`src/rtl/divisor_sequenciador.sv`:
```
// Sequencer for the unsigned restoring divider: one shift-subtract step per clock,
// result and divide-by-zero flag registered on entry to DONE.
//
// state | meaning
// IDLE  | waiting for start; results from the last operation held
// CALC  | WIDTH shift-subtract iterations, one per clock
// DONE  | done pulse for one cycle; results valid
module divisor_sequenciador #(
    parameter int WIDTH = 16,
    parameter int CNT_W = 5
) (
    input  logic             clk,
    input  logic             rst_n,
    input  logic             start,
    input  logic [WIDTH-1:0] dividendo,
    input  logic [WIDTH-1:0] divisor,
    output logic             busy,
    output logic             done,
    output logic             div_zero,
    output logic [WIDTH-1:0] saida,
    output logic [WIDTH-1:0] saidaResto
);

    typedef enum logic [1:0] {
        IDLE = 2'd0,
        CALC = 2'd1,
        DONE = 2'd2
    } state_t;

    state_t           state, state_nxt;
    logic [WIDTH:0]   rem_q, rem_nxt;
    logic [WIDTH-1:0] quo_q, quo_nxt;
    logic [WIDTH-1:0] dvs_q, dvs_nxt;
    logic [CNT_W-1:0] cnt_q, cnt_nxt;
    logic [WIDTH-1:0] saida_nxt, resto_nxt;
    logic             dz_nxt;
    logic [WIDTH:0]   shifted;
    logic [WIDTH:0]   trial;
    logic [WIDTH:0]   rem_step;
    logic [WIDTH-1:0] quo_step;

    always_ff @(posedge clk or negedge rst_n) begin
        if (!rst_n) begin
            state      <= IDLE;
            rem_q      <= '0;
            quo_q      <= '0;
            dvs_q      <= '0;
            cnt_q      <= '0;
            saida      <= '0;
            saidaResto <= '0;
            div_zero   <= 1'b0;
        end else begin
            state      <= state_nxt;
            rem_q      <= rem_nxt;
            quo_q      <= quo_nxt;
            dvs_q      <= dvs_nxt;
            cnt_q      <= cnt_nxt;
            saida      <= saida_nxt;
            saidaResto <= resto_nxt;
            div_zero   <= dz_nxt;
        end
    end

    // Trial subtraction is WIDTH+1 bits; the MSB is the borrow (negative result).
    always_comb begin
        shifted = {rem_q[WIDTH-1:0], quo_q[WIDTH-1]};
        trial   = shifted - {1'b0, dvs_q};
        if (!trial[WIDTH]) begin
            rem_step = trial;
            quo_step = {quo_q[WIDTH-2:0], 1'b1};
        end else begin
            rem_step = shifted;
            quo_step = {quo_q[WIDTH-2:0], 1'b0};
        end
    end

    always_comb begin
        state_nxt = state;
        rem_nxt   = rem_q;
        quo_nxt   = quo_q;
        dvs_nxt   = dvs_q;
        cnt_nxt   = cnt_q;
        saida_nxt = saida;
        resto_nxt = saidaResto;
        dz_nxt    = div_zero;
        busy      = (state != IDLE);
        done      = (state == DONE);
        case (state)
            IDLE: begin
                if (start) begin
                    dvs_nxt = divisor;
                    if (divisor != '0) begin
                        rem_nxt   = '0;
                        quo_nxt   = dividendo;
                        cnt_nxt   = '0;
                        state_nxt = CALC;
                    end else begin
                        saida_nxt = '1;
                        resto_nxt = dividendo;
                        dz_nxt    = 1'b1;
                        state_nxt = DONE;
                    end
                end
            end
            CALC: begin
                rem_nxt = rem_step;
                quo_nxt = quo_step;
                cnt_nxt = cnt_q + CNT_W'(1);
                if (cnt_q == CNT_W'(WIDTH - 1)) begin
                    saida_nxt = quo_step;
                    resto_nxt = rem_step[WIDTH-1:0];
                    dz_nxt    = 1'b0;
                    state_nxt = DONE;
                end
            end
            DONE: begin
                state_nxt = IDLE;
            end
            default: begin
                state_nxt = IDLE;
            end
        endcase
    end

endmodule

```
`config.mk`:
```
export PLATFORM = ihp-sg13g2
export DESIGN_NAME = divisor_sequenciador
export DESIGN_NICKNAME = d
export VERILOG_FILES = /design/src/rtl/divisor_sequenciador.sv
export SDC_FILE = /design/constraint.sdc
export NUM_CORES = 1
export LEC_CHECK = 0
export ABC_AREA = 0
export BUFFER_PORTS_ARGS = -buffer_cell sg13g2_buf_2
export CORE_UTILIZATION = 58
export DETAILED_ROUTE_END_ITERATION = 16
export PLACE_DENSITY = 0.82
export SLEW_MARGIN = 5
export SYNTH_ARGS = -nofsm -noshare
export SYNTH_HDL_FRONTEND = slang
export SYNTH_SLANG_ARGS = --single-unit
export TNS_END_PERCENT = 5
```
`constraint.sdc`:
```
create_clock -name clk -period 4 [get_ports clk]
set_clock_uncertainty 0.05 [all_clocks]
set_input_delay 0.8 -clock clk [delete_from_list [all_inputs] [get_ports clk]]
set_output_delay 0.8 -clock clk [all_outputs]
set_load 0.05 [all_outputs]
```
==> results by group, run 1 <==
Status
  – Status: complete, but fails checks
  – Failing checks: fanout limit

Timing
  – Min Hold Slack: 237 ps
  – Fin. max-slew vios: 0
  – Minimum clock period: 2580 ps
  – Tightest Pin Transition: 358 ps
  – RSZ-0062 raised after global routing: no
  – Period utilisation layout: 0.646
  – Max-slew headroom: 0.857
  – Timing-limited maximum frequency: 387 MHz
  – Fin. Hold Viols: 0
  – Max-fanout violation count: 1
  – Setup violations, final: 0
  – Final setup TNS: 0 ps

Synth
  – Avg Cell Area, Syn: 15.9 um^2
  – Most common cell in the netlist: dfrbpq_1
  – Largest area contributor in the netlist: dfrbpq_1
  – Syn Nets: 618
  – Top-area cell type share of the netlist area: 0.466
  – Most instantiated cells after synthesis: dfrbpq_1, o21ai_1, inv_1
  – FF+latch count, synth: 88
  – Post-Synthesis Cells: 583
  – Sequential share of the synthesized area: 0.466
  – Synth unique cells: 39
  – Synthesized area: 0.00925 mm^2
  – Synth Flop Type: dfrbpq_1
  – Ys Warns: 1
  – Area contributors post-synth: dfrbpq_1, o21ai_1, mux2_1

Power and ir drop
  – Leak Pwr: 0.407 uW
  – Total power: 4300 uW
  – Max IR drop VDD: 0.00621 V
  – PwrDens: 425 mW/mm^2

Clock tree
  – Post-CTS setup buffers: 0
  – TritonCTS Buffers: 17
  – Post_cts resized: 0
  – Post-cts hold buffer count: 0
  – CTS root buffer: buf_4
  – CTS tree: built
  – Latest clock arrival within the worst-skew pair: 340 ps
  – Clock slew at reported path FFs: 30 ps
  – CTS Buffer Depth: 2
  – Sinks on the clock net: 88
  – H-tree depth: 4

Floorplanning
  – Core area: 0.0157 mm^2
  – I/O pins: 70
  – DIE AREA: 0.0260 mm^2
  – # rows: 33
  – Die W: 161 um
  – # Taps: 0
  – Initial Utilization: 0.590
  – Die Y: 161 um

GRT
  – Vias in the first global route: 4,370
  – Total grt overflow: 0
  – First-pass GRT wire length: 28,100 um
  – GRT Total Usage: 0.0931
  – Initial antenna violation count: 0
  – Largest net degree at the start of global routing: 17

Min path
  – Worst min path class: reg -> reg

Place
  – GP Congestion: 0.487
  – Final HPWL DP: 13,800 um
  – Port Buffers: 69

Setup path
  – Crit path DAT: 2720 ps
  – Critical path type: reg -> reg
  – WP data required: 4130 ps
  – Critical path capture point type: register
  – Worst Path Max Fanout: 8
  – Startpoint types: register

Route
  – Vias: 4,417
  – Vias per cell: 6.49
  – Initial DRC count: 354
  – Metal2 Wirelength: 8790 um
  – Drt pass-1 iters: 5
  – DRT antenna net count: 0
  – WL final: 17,600 um
  – Metal4 wire len: 793 um
  – Routed wire length per instance: 25.8 um
  – Metal3 wire len: 7930 um
  – Remaining DRCs: 0

Final layout
  – Final nets: 710
  – Layout cell share with drive strength beyond 1: 0.156
  – P&R area growth vs syn: 9.35%
  – # diodes: 0

Flow run
  – Max cap viols: 0
cells in the final DEF (no fill, tap or decap), types with 3 or more instances in the layout:
cell	n
nand2_1	45
a21oi_1	34
nor2b_1	25
nand3b_1	4
a21oi_2	3
mux2_1	21
a21o_1	15
a221oi_1	9
nor3_1	11
and2_1	22
a22oi_1	21
buf_8	16
inv_1	57
nand4_1	14
buf_1	50
nor2_2	5
and3_1	3
or3_1	4
xor2_1	5
nor2_1	28
or2_1	5
buf_2	69
nand3_1	17
nor4_1	9
o21ai_1	60
xnor2_1	10
nand2b_1	13
dfrbpq_1	88
and4_1	3
per-layer routing:
layer | share of wire | vias to the layer above | track usage
Metal1 | - | 2249 | -
Metal2 | 0.50 | 1995 | 0.238
Metal5 | 0.0022 | - | 0
Metal4 | 0.045 | 7 | 0
Metal3 | 0.45 | 166 | 0.145
layout make-up:
class	instances	area, um^2
timing repair buffer	119	989
inverter	50	274
clock buffer	17	392
sequential	88	4310
clock inverter	8	43.5
fill	787	5570
multi-input combinational	399	4110
critical path, stage by stage (launching register included):
cell,delay (ps)
dfrbpq_1,250
nor2b_1,110
a221oi_1,180
nand4_1,280
a21oi_2,180
or4_2,160
nand3_1,300
a21o_1,230
buf_1,170
buf_1,180
nor2_2,80
xnor2_1,90
o21ai_1,150
through the flow:
stage	instance area, um^2	util	setup slack (ps)	std cells
2_1_floorplan	9250	-	2030	583
3_3_place_gp	9680	0.617	1500	656
3_5_place_dp	9680	0.617	1410	656
4_1_cts	10100	0.645	1480	681
5_1_grt	10100	0.645	1220	681
6_report	10100	0.645	1420	681
power breakdown:
group | switching (uW) | internal, uW
Sequential | 221 | 1650
Combinational | 1120 | 775
Clock | 223 | 308
Total | 1570 | 2730
state kept, by name, summed over array words and instances, names as in the netlist:
signal      count
dvs_q          16
quo_q          16
rem_q          16
saidaResto     16
saida          16
cnt_q           5
state           2
div_zero        1
path summary, 6_finish.rpt:
path | startpoint | end | slack, ps | cells after the start
setup / recovery | quo_q[15] | rem_q[9] | 1420 | 12
hold / removal | saida[7] | saida[7] | 240 | 2
setup reg to reg | quo_q[15] | rem_q[9] | 1420 | 12
hold reg to reg | saida[7] | saida[7] | 240 | 2
max in group asynchronous | rst_n | saidaResto[1] | 2360 | 5
min in group asynchronous | rst_n | dvs_q[14] | 630 | 1
logic make-up after synthesis:
group	after synthesis	share of synthesized area
xor+xnor	15	0.0235
compound gates	142	0.156
mux	23	0.0455
simple gates	219	0.219
flops	88	0.466
buf+inv	96	0.0900
Power figures use the tool's default switching activity.
==> inputs of run 2 (changes only) <==
==> constraint.sdc (replaced) <==
create_clock -name clk -period 2.45 [get_ports clk]
set_clock_uncertainty 0.05 [all_clocks]
set_input_delay 0.49 -clock clk [delete_from_list [all_inputs] [get_ports clk]]
set_output_delay 0.49 -clock clk [all_outputs]
set_load 0.05 [all_outputs]
==> results by group, run 2 (same netlist as run 1, synthesis figures left out) <==
Status
  – Status: complete, but fails checks
  – Failing checks: fanout limit

Timing
  – Fin. max-slew vios: 0 (unchanged)
  – Timing-limited maximum frequency: 454 MHz (+17%)
  – Minimum clock period: 2200 ps (-378 ps)
  – Period utilisation layout: 0.900 (+0.254)
  – Max-slew headroom: 0.820 (-0.0373)
  – Fin. Hold Viols: 0 (unchanged)
  – Max-fanout violation count: 1 (unchanged)
  – Tightest Pin Transition: 452 ps (+93.6 ps)
  – Setup violations, final: 0 (unchanged)
  – Final setup TNS: 0 ps (unchanged)
  – RSZ-0062 raised after global routing: no

Floorplanning
  – # rows: 33 (unchanged)
  – Core area: 0.0157 mm^2 (unchanged)
  – DIE AREA: 0.0260 mm^2 (unchanged)
  – Initial Utilization: 0.590 (unchanged)
  – I/O pins: 70 (unchanged)
  – Die W: 161 um (unchanged)
  – # Taps: 0 (unchanged)
  – Die Y: 161 um (unchanged)

Min path
  – Worst min path class: reg -> reg
  – Min-Delay Path Depth: 2 (unchanged)

Clock tree
  – Sinks on the clock net: 88 (unchanged)
  – CTS root buffer: buf_4
  – CTS tree: built
  – H-tree depth: 4 (unchanged)
  – TritonCTS Buffers: 17 (unchanged)
  – CTS Buffer Depth: 2 (unchanged)
  – Latest clock arrival within the worst-skew pair: 340 ps (about the same)
  – Clock slew at reported path FFs: 40 ps (about the same)

Setup path
  – Worst Path Max Fanout: 8 (unchanged)
  – Startpoint types: register
  – WP data required: 2600 ps (-1530 ps)
  – Worst R2R Path Depth: 11 (-1)
  – Crit path DAT: 2360 ps (-360 ps)
  – Critical path type: reg -> reg
  – Critical path capture point type: register

GRT
  – First-pass GRT wire length: 28,400 um (+1.0%)
  – Initial antenna violation count: 0 (unchanged)
  – Largest net degree at the start of global routing: 17 (unchanged)
  – Total grt overflow: 0 (unchanged)
  – Vias in the first global route: 4,486 (+2.7%)
  – GRT Total Usage: 0.0942 (+0.00103)

Final layout
  – Layout cell share with drive strength beyond 1: 0.159 (+0.00377)
  – Leading cell type in the layout, fill and taps excluded: dfrbpq_1
  – Most frequent cells in the layout: dfrbpq_1, buf_2, o21ai_1
  – Final Core Density: 0.651 (+0.00624)
  – P&R area growth vs syn: 10.4%
  – Layout fillers: 801 (+1.8%)
  – Final nets: 719 (+1.3%)
  – # diodes: 0 (unchanged)

Power and ir drop
  – PwrDens: 692 mW/mm^2 (+63%)
  – Leak Pwr: 0.399 uW (-2.1%)
  – Max IR drop VDD: 0.0118 V (+90%)

Route
  – Vias per cell: 6.48 (-0.16%)
  – DRT antenna net count: 0 (unchanged)
  – Remaining DRCs: 0 (unchanged)
  – Drt pass-1 iters: 4 (-1)
  – Routed wire length per instance: 25.7 um (-0.44%)
  – WL final: 17,700 um (+0.87%)
  – Vias: 4,468 (+1.2%)
  – Initial DRC count: 321 (-9.3%)

Place
  – Port Buffers: 69 (unchanged)
  – GP Congestion: 0.505 (+3.6%)
  – Final HPWL DP: 14,000 um (+1.8%)

Flow run
  – Max cap viols: 0 (unchanged)
[run 2: cell types whose count changed in the layout (fill, tap and decap cells not counted)]
cell	delta
buf_1	+5
buf_4	+2
buf_2	+1
buf_8	+1
[run 2: through the flow]
stage / hold WS [ps] / area, um^2 / setup slack [ps] / std cells / total power, uW
finish: 236 / 10200 / 246 / 690 / 7060
global route: 257 / 10200 / 56.2 / 690 / 7520
CTS: 236 / 10200 / 201 / 687 / 7010
detailed placement: 225 / 9750 / 230 / 662 / 6120
global placement: 221 / 9750 / 323 / 662 / 5980
floorplan: 213 / 9250 / 611 / 583 / 5750
[run 2: power breakdown]
| group | internal, uW | switching (uW) | total [uW] |
|---|---|---|---|
| clock network | 502 | 379 | 882 |
| logic | 1320 | 1820 | 3150 |
| registers | 2690 | 349 | 3040 |
[run 2: critical path: stages, from the launching register on]
cell and delay [ps]:
dfrbpq_1 230, nor2b_2 120, a221oi_1 150, nand4_1 260
a21oi_2 180, or4_2 160, and4_1 270, a21o_1 220
buf_1 160, nor2_2 60, xnor2_1 120, o21ai_1 90
[run 2: path summary, 6_finish.rpt]
| path | from | endpoint | slack [ps] |
|---|---|---|---|
| max | dvs_q[1] | saidaResto[7] | 250 |
| min | quo_q[14] | quo_q[14] | 240 |
| max reg2reg | dvs_q[1] | saidaResto[7] | 250 |
| min reg2reg | quo_q[14] | quo_q[14] | 240 |
| max in group asynchronous | rst_n | saida[1] | 1340 |
| min in group asynchronous | rst_n | quo_q[12] | 360 |
[run 2: what timing repair did]
action,4_1_cts,5_1_grt
setup buffers,0,3
resized for setup,0,0
setup endpoints to repair,0,11
hold buffers,0,0
[run 2: layer usage]
layer / wire (um) / GRT usage
Metal2: 8930 / 0.241
Metal4: 741 / 0.000874
Metal5: 0 / 0
Metal3: 8030 / 0.146
[run 2: cell type report]
| cell class | instances | area (um^2) | share of cell area |
|---|---|---|---|
| flip-flops and latches | 88 | 4310 | 0.422 |
| multi-input cells | 399 | 4110 | 0.402 |
| repair buffers | 128 | 1090 | 0.106 |
| clock buffers | 17 | 392 | 0.0384 |
| inverters | 50 | 274 | 0.0268 |
| clock inverters | 8 | 43.5 | 0.00426 |
==> inputs of run 3 (changes only) <==
--- a/config.mk
+++ b/config.mk
@@ -7,9 +7,9 @@
 export LEC_CHECK = 0
 export ABC_AREA = 0
 export BUFFER_PORTS_ARGS = -buffer_cell sg13g2_buf_2
-export CORE_UTILIZATION = 58
+export CORE_UTILIZATION = 59
 export DETAILED_ROUTE_END_ITERATION = 16
-export PLACE_DENSITY = 0.82
+export PLACE_DENSITY = 0.83
 export SLEW_MARGIN = 5
 export SYNTH_ARGS = -nofsm -noshare
 export SYNTH_HDL_FRONTEND = slang
==> results by group, run 3 (same netlist as run 1, synthesis figures left out) <==
Status
  – Status: complete, but fails checks
  – Failing checks: fanout limit

Route
  – WL final: 17,000 um (-3.8%)
  – Metal3 wire len: 7730 um (-3.8%)
  – Remaining DRCs: 0 (unchanged)
  – Drt pass-1 iters: 4 (unchanged)
  – Metal4 wire len: 621 um (-16%)
  – Initial DRC count: 372 (+16%)
  – DRT antenna net count: 0 (unchanged)
  – Metal2 Wirelength: 8670 um (-3.0%)
  – Vias: 4,344 (-2.8%)
  – Routed wire length per instance: 24.9 um (-2.9%)
  – Vias per cell: 6.35 (-1.9%)

Setup path
  – Reg2Reg Setup Slack: 200 ps (-40 ps)
  – Worst Path Max Fanout: 8 (unchanged)
  – Critical path type: reg -> reg
  – Worst setup path end: rem_q[7]
  – WP data required: 2600 ps (about the same)
  – Worst R2R Path Depth: 11 (unchanged)
  – Critical path capture point type: register
  – Startpoint types: register
  – CP peak stage delay: 290 ps (+20 ps)
  – Crit path from: quo_q[15]
  – Crit path DAT: 2400 ps (+40 ps)
  – CP cell instances: nor2b_1 > a221oi_1 > nand4_1 > a21oi_2 > or4_2 > and4_1 > a21o_1 > buf_1 > nor2_2 > xnor2_1 > o21ai_1
  – Reg2reg end: rem_q[7]
  – Crit path max-delay cell type: nand4_1
  – Worst R2R Start: quo_q[15]

Timing
  – Fin. Hold Viols: 0 (unchanged)
  – RSZ-0062 raised after global routing: no
  – Final setup TNS: 0 ps (unchanged)
  – Setup violations, final: 0 (unchanged)
  – Timing-limited maximum frequency: 445 MHz (-1.9%)
  – Max-slew headroom: 0.850 (+0.0299)
  – Max-fanout violation count: 1 (unchanged)
  – Fin. max-slew vios: 0 (unchanged)
  – Period utilisation layout: 0.917 (+0.0178)
  – Tightest Pin Transition: 377 ps (-74.9 ps)
  – Minimum clock period: 2250 ps (+43.6 ps)

GRT
  – Initial antenna violation count: 0 (unchanged)
  – Vias in the first global route: 4,439 (-1.0%)
  – First-pass GRT wire length: 28,100 um (-1.1%)
  – Largest net degree at the start of global routing: 17 (unchanged)
  – GRT Total Usage: 0.0928 (-0.00135)
  – Total grt overflow: 0 (unchanged)

Final layout
  – P&R area growth vs syn: 9.85%
  – Layout cell share with drive strength beyond 1: 0.165 (+0.00578)
  – Final std cells w/o fill: 684 (-0.87%)
  – Most frequent cells in the layout: dfrbpq_1, buf_2, o21ai_1
  – Final nets: 713 (-0.83%)
  – Leading cell type in the layout, fill and taps excluded: dfrbpq_1
  – # diodes: 0 (unchanged)

Floorplanning
  – Initial Utilization: 0.613 (+0.0231)
  – I/O pins: 70 (unchanged)
  – DIE AREA: 0.0257 mm^2 (-1.3%)
  – Die W: 160 um (-0.67%)
  – # Taps: 0 (unchanged)
  – # rows: 32 (-3.0%)
  – Core area: 0.0151 mm^2 (-3.8%)
  – Die Y: 160 um (-0.67%)

Clock tree
  – CTS root buffer: buf_4
  – Latest clock arrival within the worst-skew pair: 330 ps (about the same)
  – Sinks on the clock net: 88 (unchanged)
  – H-tree depth: 4 (unchanged)
  – CTS tree: built
  – CTS Buffer Depth: 2 (unchanged)
  – TritonCTS Buffers: 17 (unchanged)
  – Clock slew at reported path FFs: 30 ps (about the same)

Power and ir drop
  – PwrDens: 692 mW/mm^2 (about the same)
  – Max IR drop VDD: 0.0156 V (+32%)
  – Leak Pwr: 0.369 uW (-7.5%)

Place
  – Port Buffers: 69 (unchanged)
  – GP Congestion: 0.490 (-2.9%)
  – Placed cells: 657 (-0.76%)
  – Final HPWL DP: 13,600 um (-3.1%)

Flow run
  – Max cap viols: 0 (unchanged)

Min path
  – Worst min path class: reg -> reg
run 3: through the flow:
stage / hold WS (ps) / total power, uW / setup slack (ps) / area (um^2) / util
CTS: 236 / 6980 / 181 / 10100 / 0.671
detailed placement: 226 / 6090 / 202 / 9700 / 0.642
floorplan: 213 / 5750 / 611 / 9250 / -
global placement: 221 / 5970 / 324 / 9700 / 0.642
global route: 245 / 7480 / 18.8 / 10200 / 0.673
finish: 235 / 7030 / 202 / 10200 / 0.673
run 3: metal layers:
layer	vias to the layer above	GRT usage	share of wire
Metal5	-	0.000137	0.0015
Metal4	4	0.00123	0.036
Metal3	114	0.147	0.45
Metal2	1958	0.232	0.51
Metal1	2268	-	-
run 3: worst min path at each step:
| stage | start | end | slack, ps | cells after the start |
|---|---|---|---|---|
| 2_1_floorplan | quo_q[11] | quo_q[11] | 210 | 2 |
| 3_3_place_gp | saida[4] | saida[4] | 220 | 2 |
| 3_5_place_dp | saida[4] | saida[4] | 230 | 2 |
| 4_1_cts | quo_q[11] | quo_q[11] | 240 | 2 |
| 5_1_grt | saida[14] | saida[14] | 240 | 2 |
| 6_report | quo_q[11] | quo_q[11] | 230 | 2 |
run 3: report_power, final:
part	internal (uW)	switching [uW]	total, uW
Combinational	1310	1830	3140
Clock	502	359	861
Sequential	2690	344	3030
run 3: cell type report:
cell class,count,area (um^2)
flip-flops and latches,88,4310
fillers,737,4930
inverters,50,274
clock buffers,17,392
multi-input cells,399,4110
clock inverters,8,43.5
repair buffers,122,1030
run 3: timing repair:
item / in CTS / in global routing
setup buffers: 0 / 2
endpoints found under the setup margin: 0 / 12
endpoints found under the hold margin: 0 / 0
gates resized for setup: 0 / 0
hold buffers: 0 / 0
run 3: worst max-delay path: cells and delay by family, from the launching register on:
kind,cells,cell delay (ps)
AO/OA/AOI/OAI,4,680
XOR/XNOR,1,120
buffers and inverters,1,160
flip-flops,1,230
AND/OR/NAND/NOR,5,890
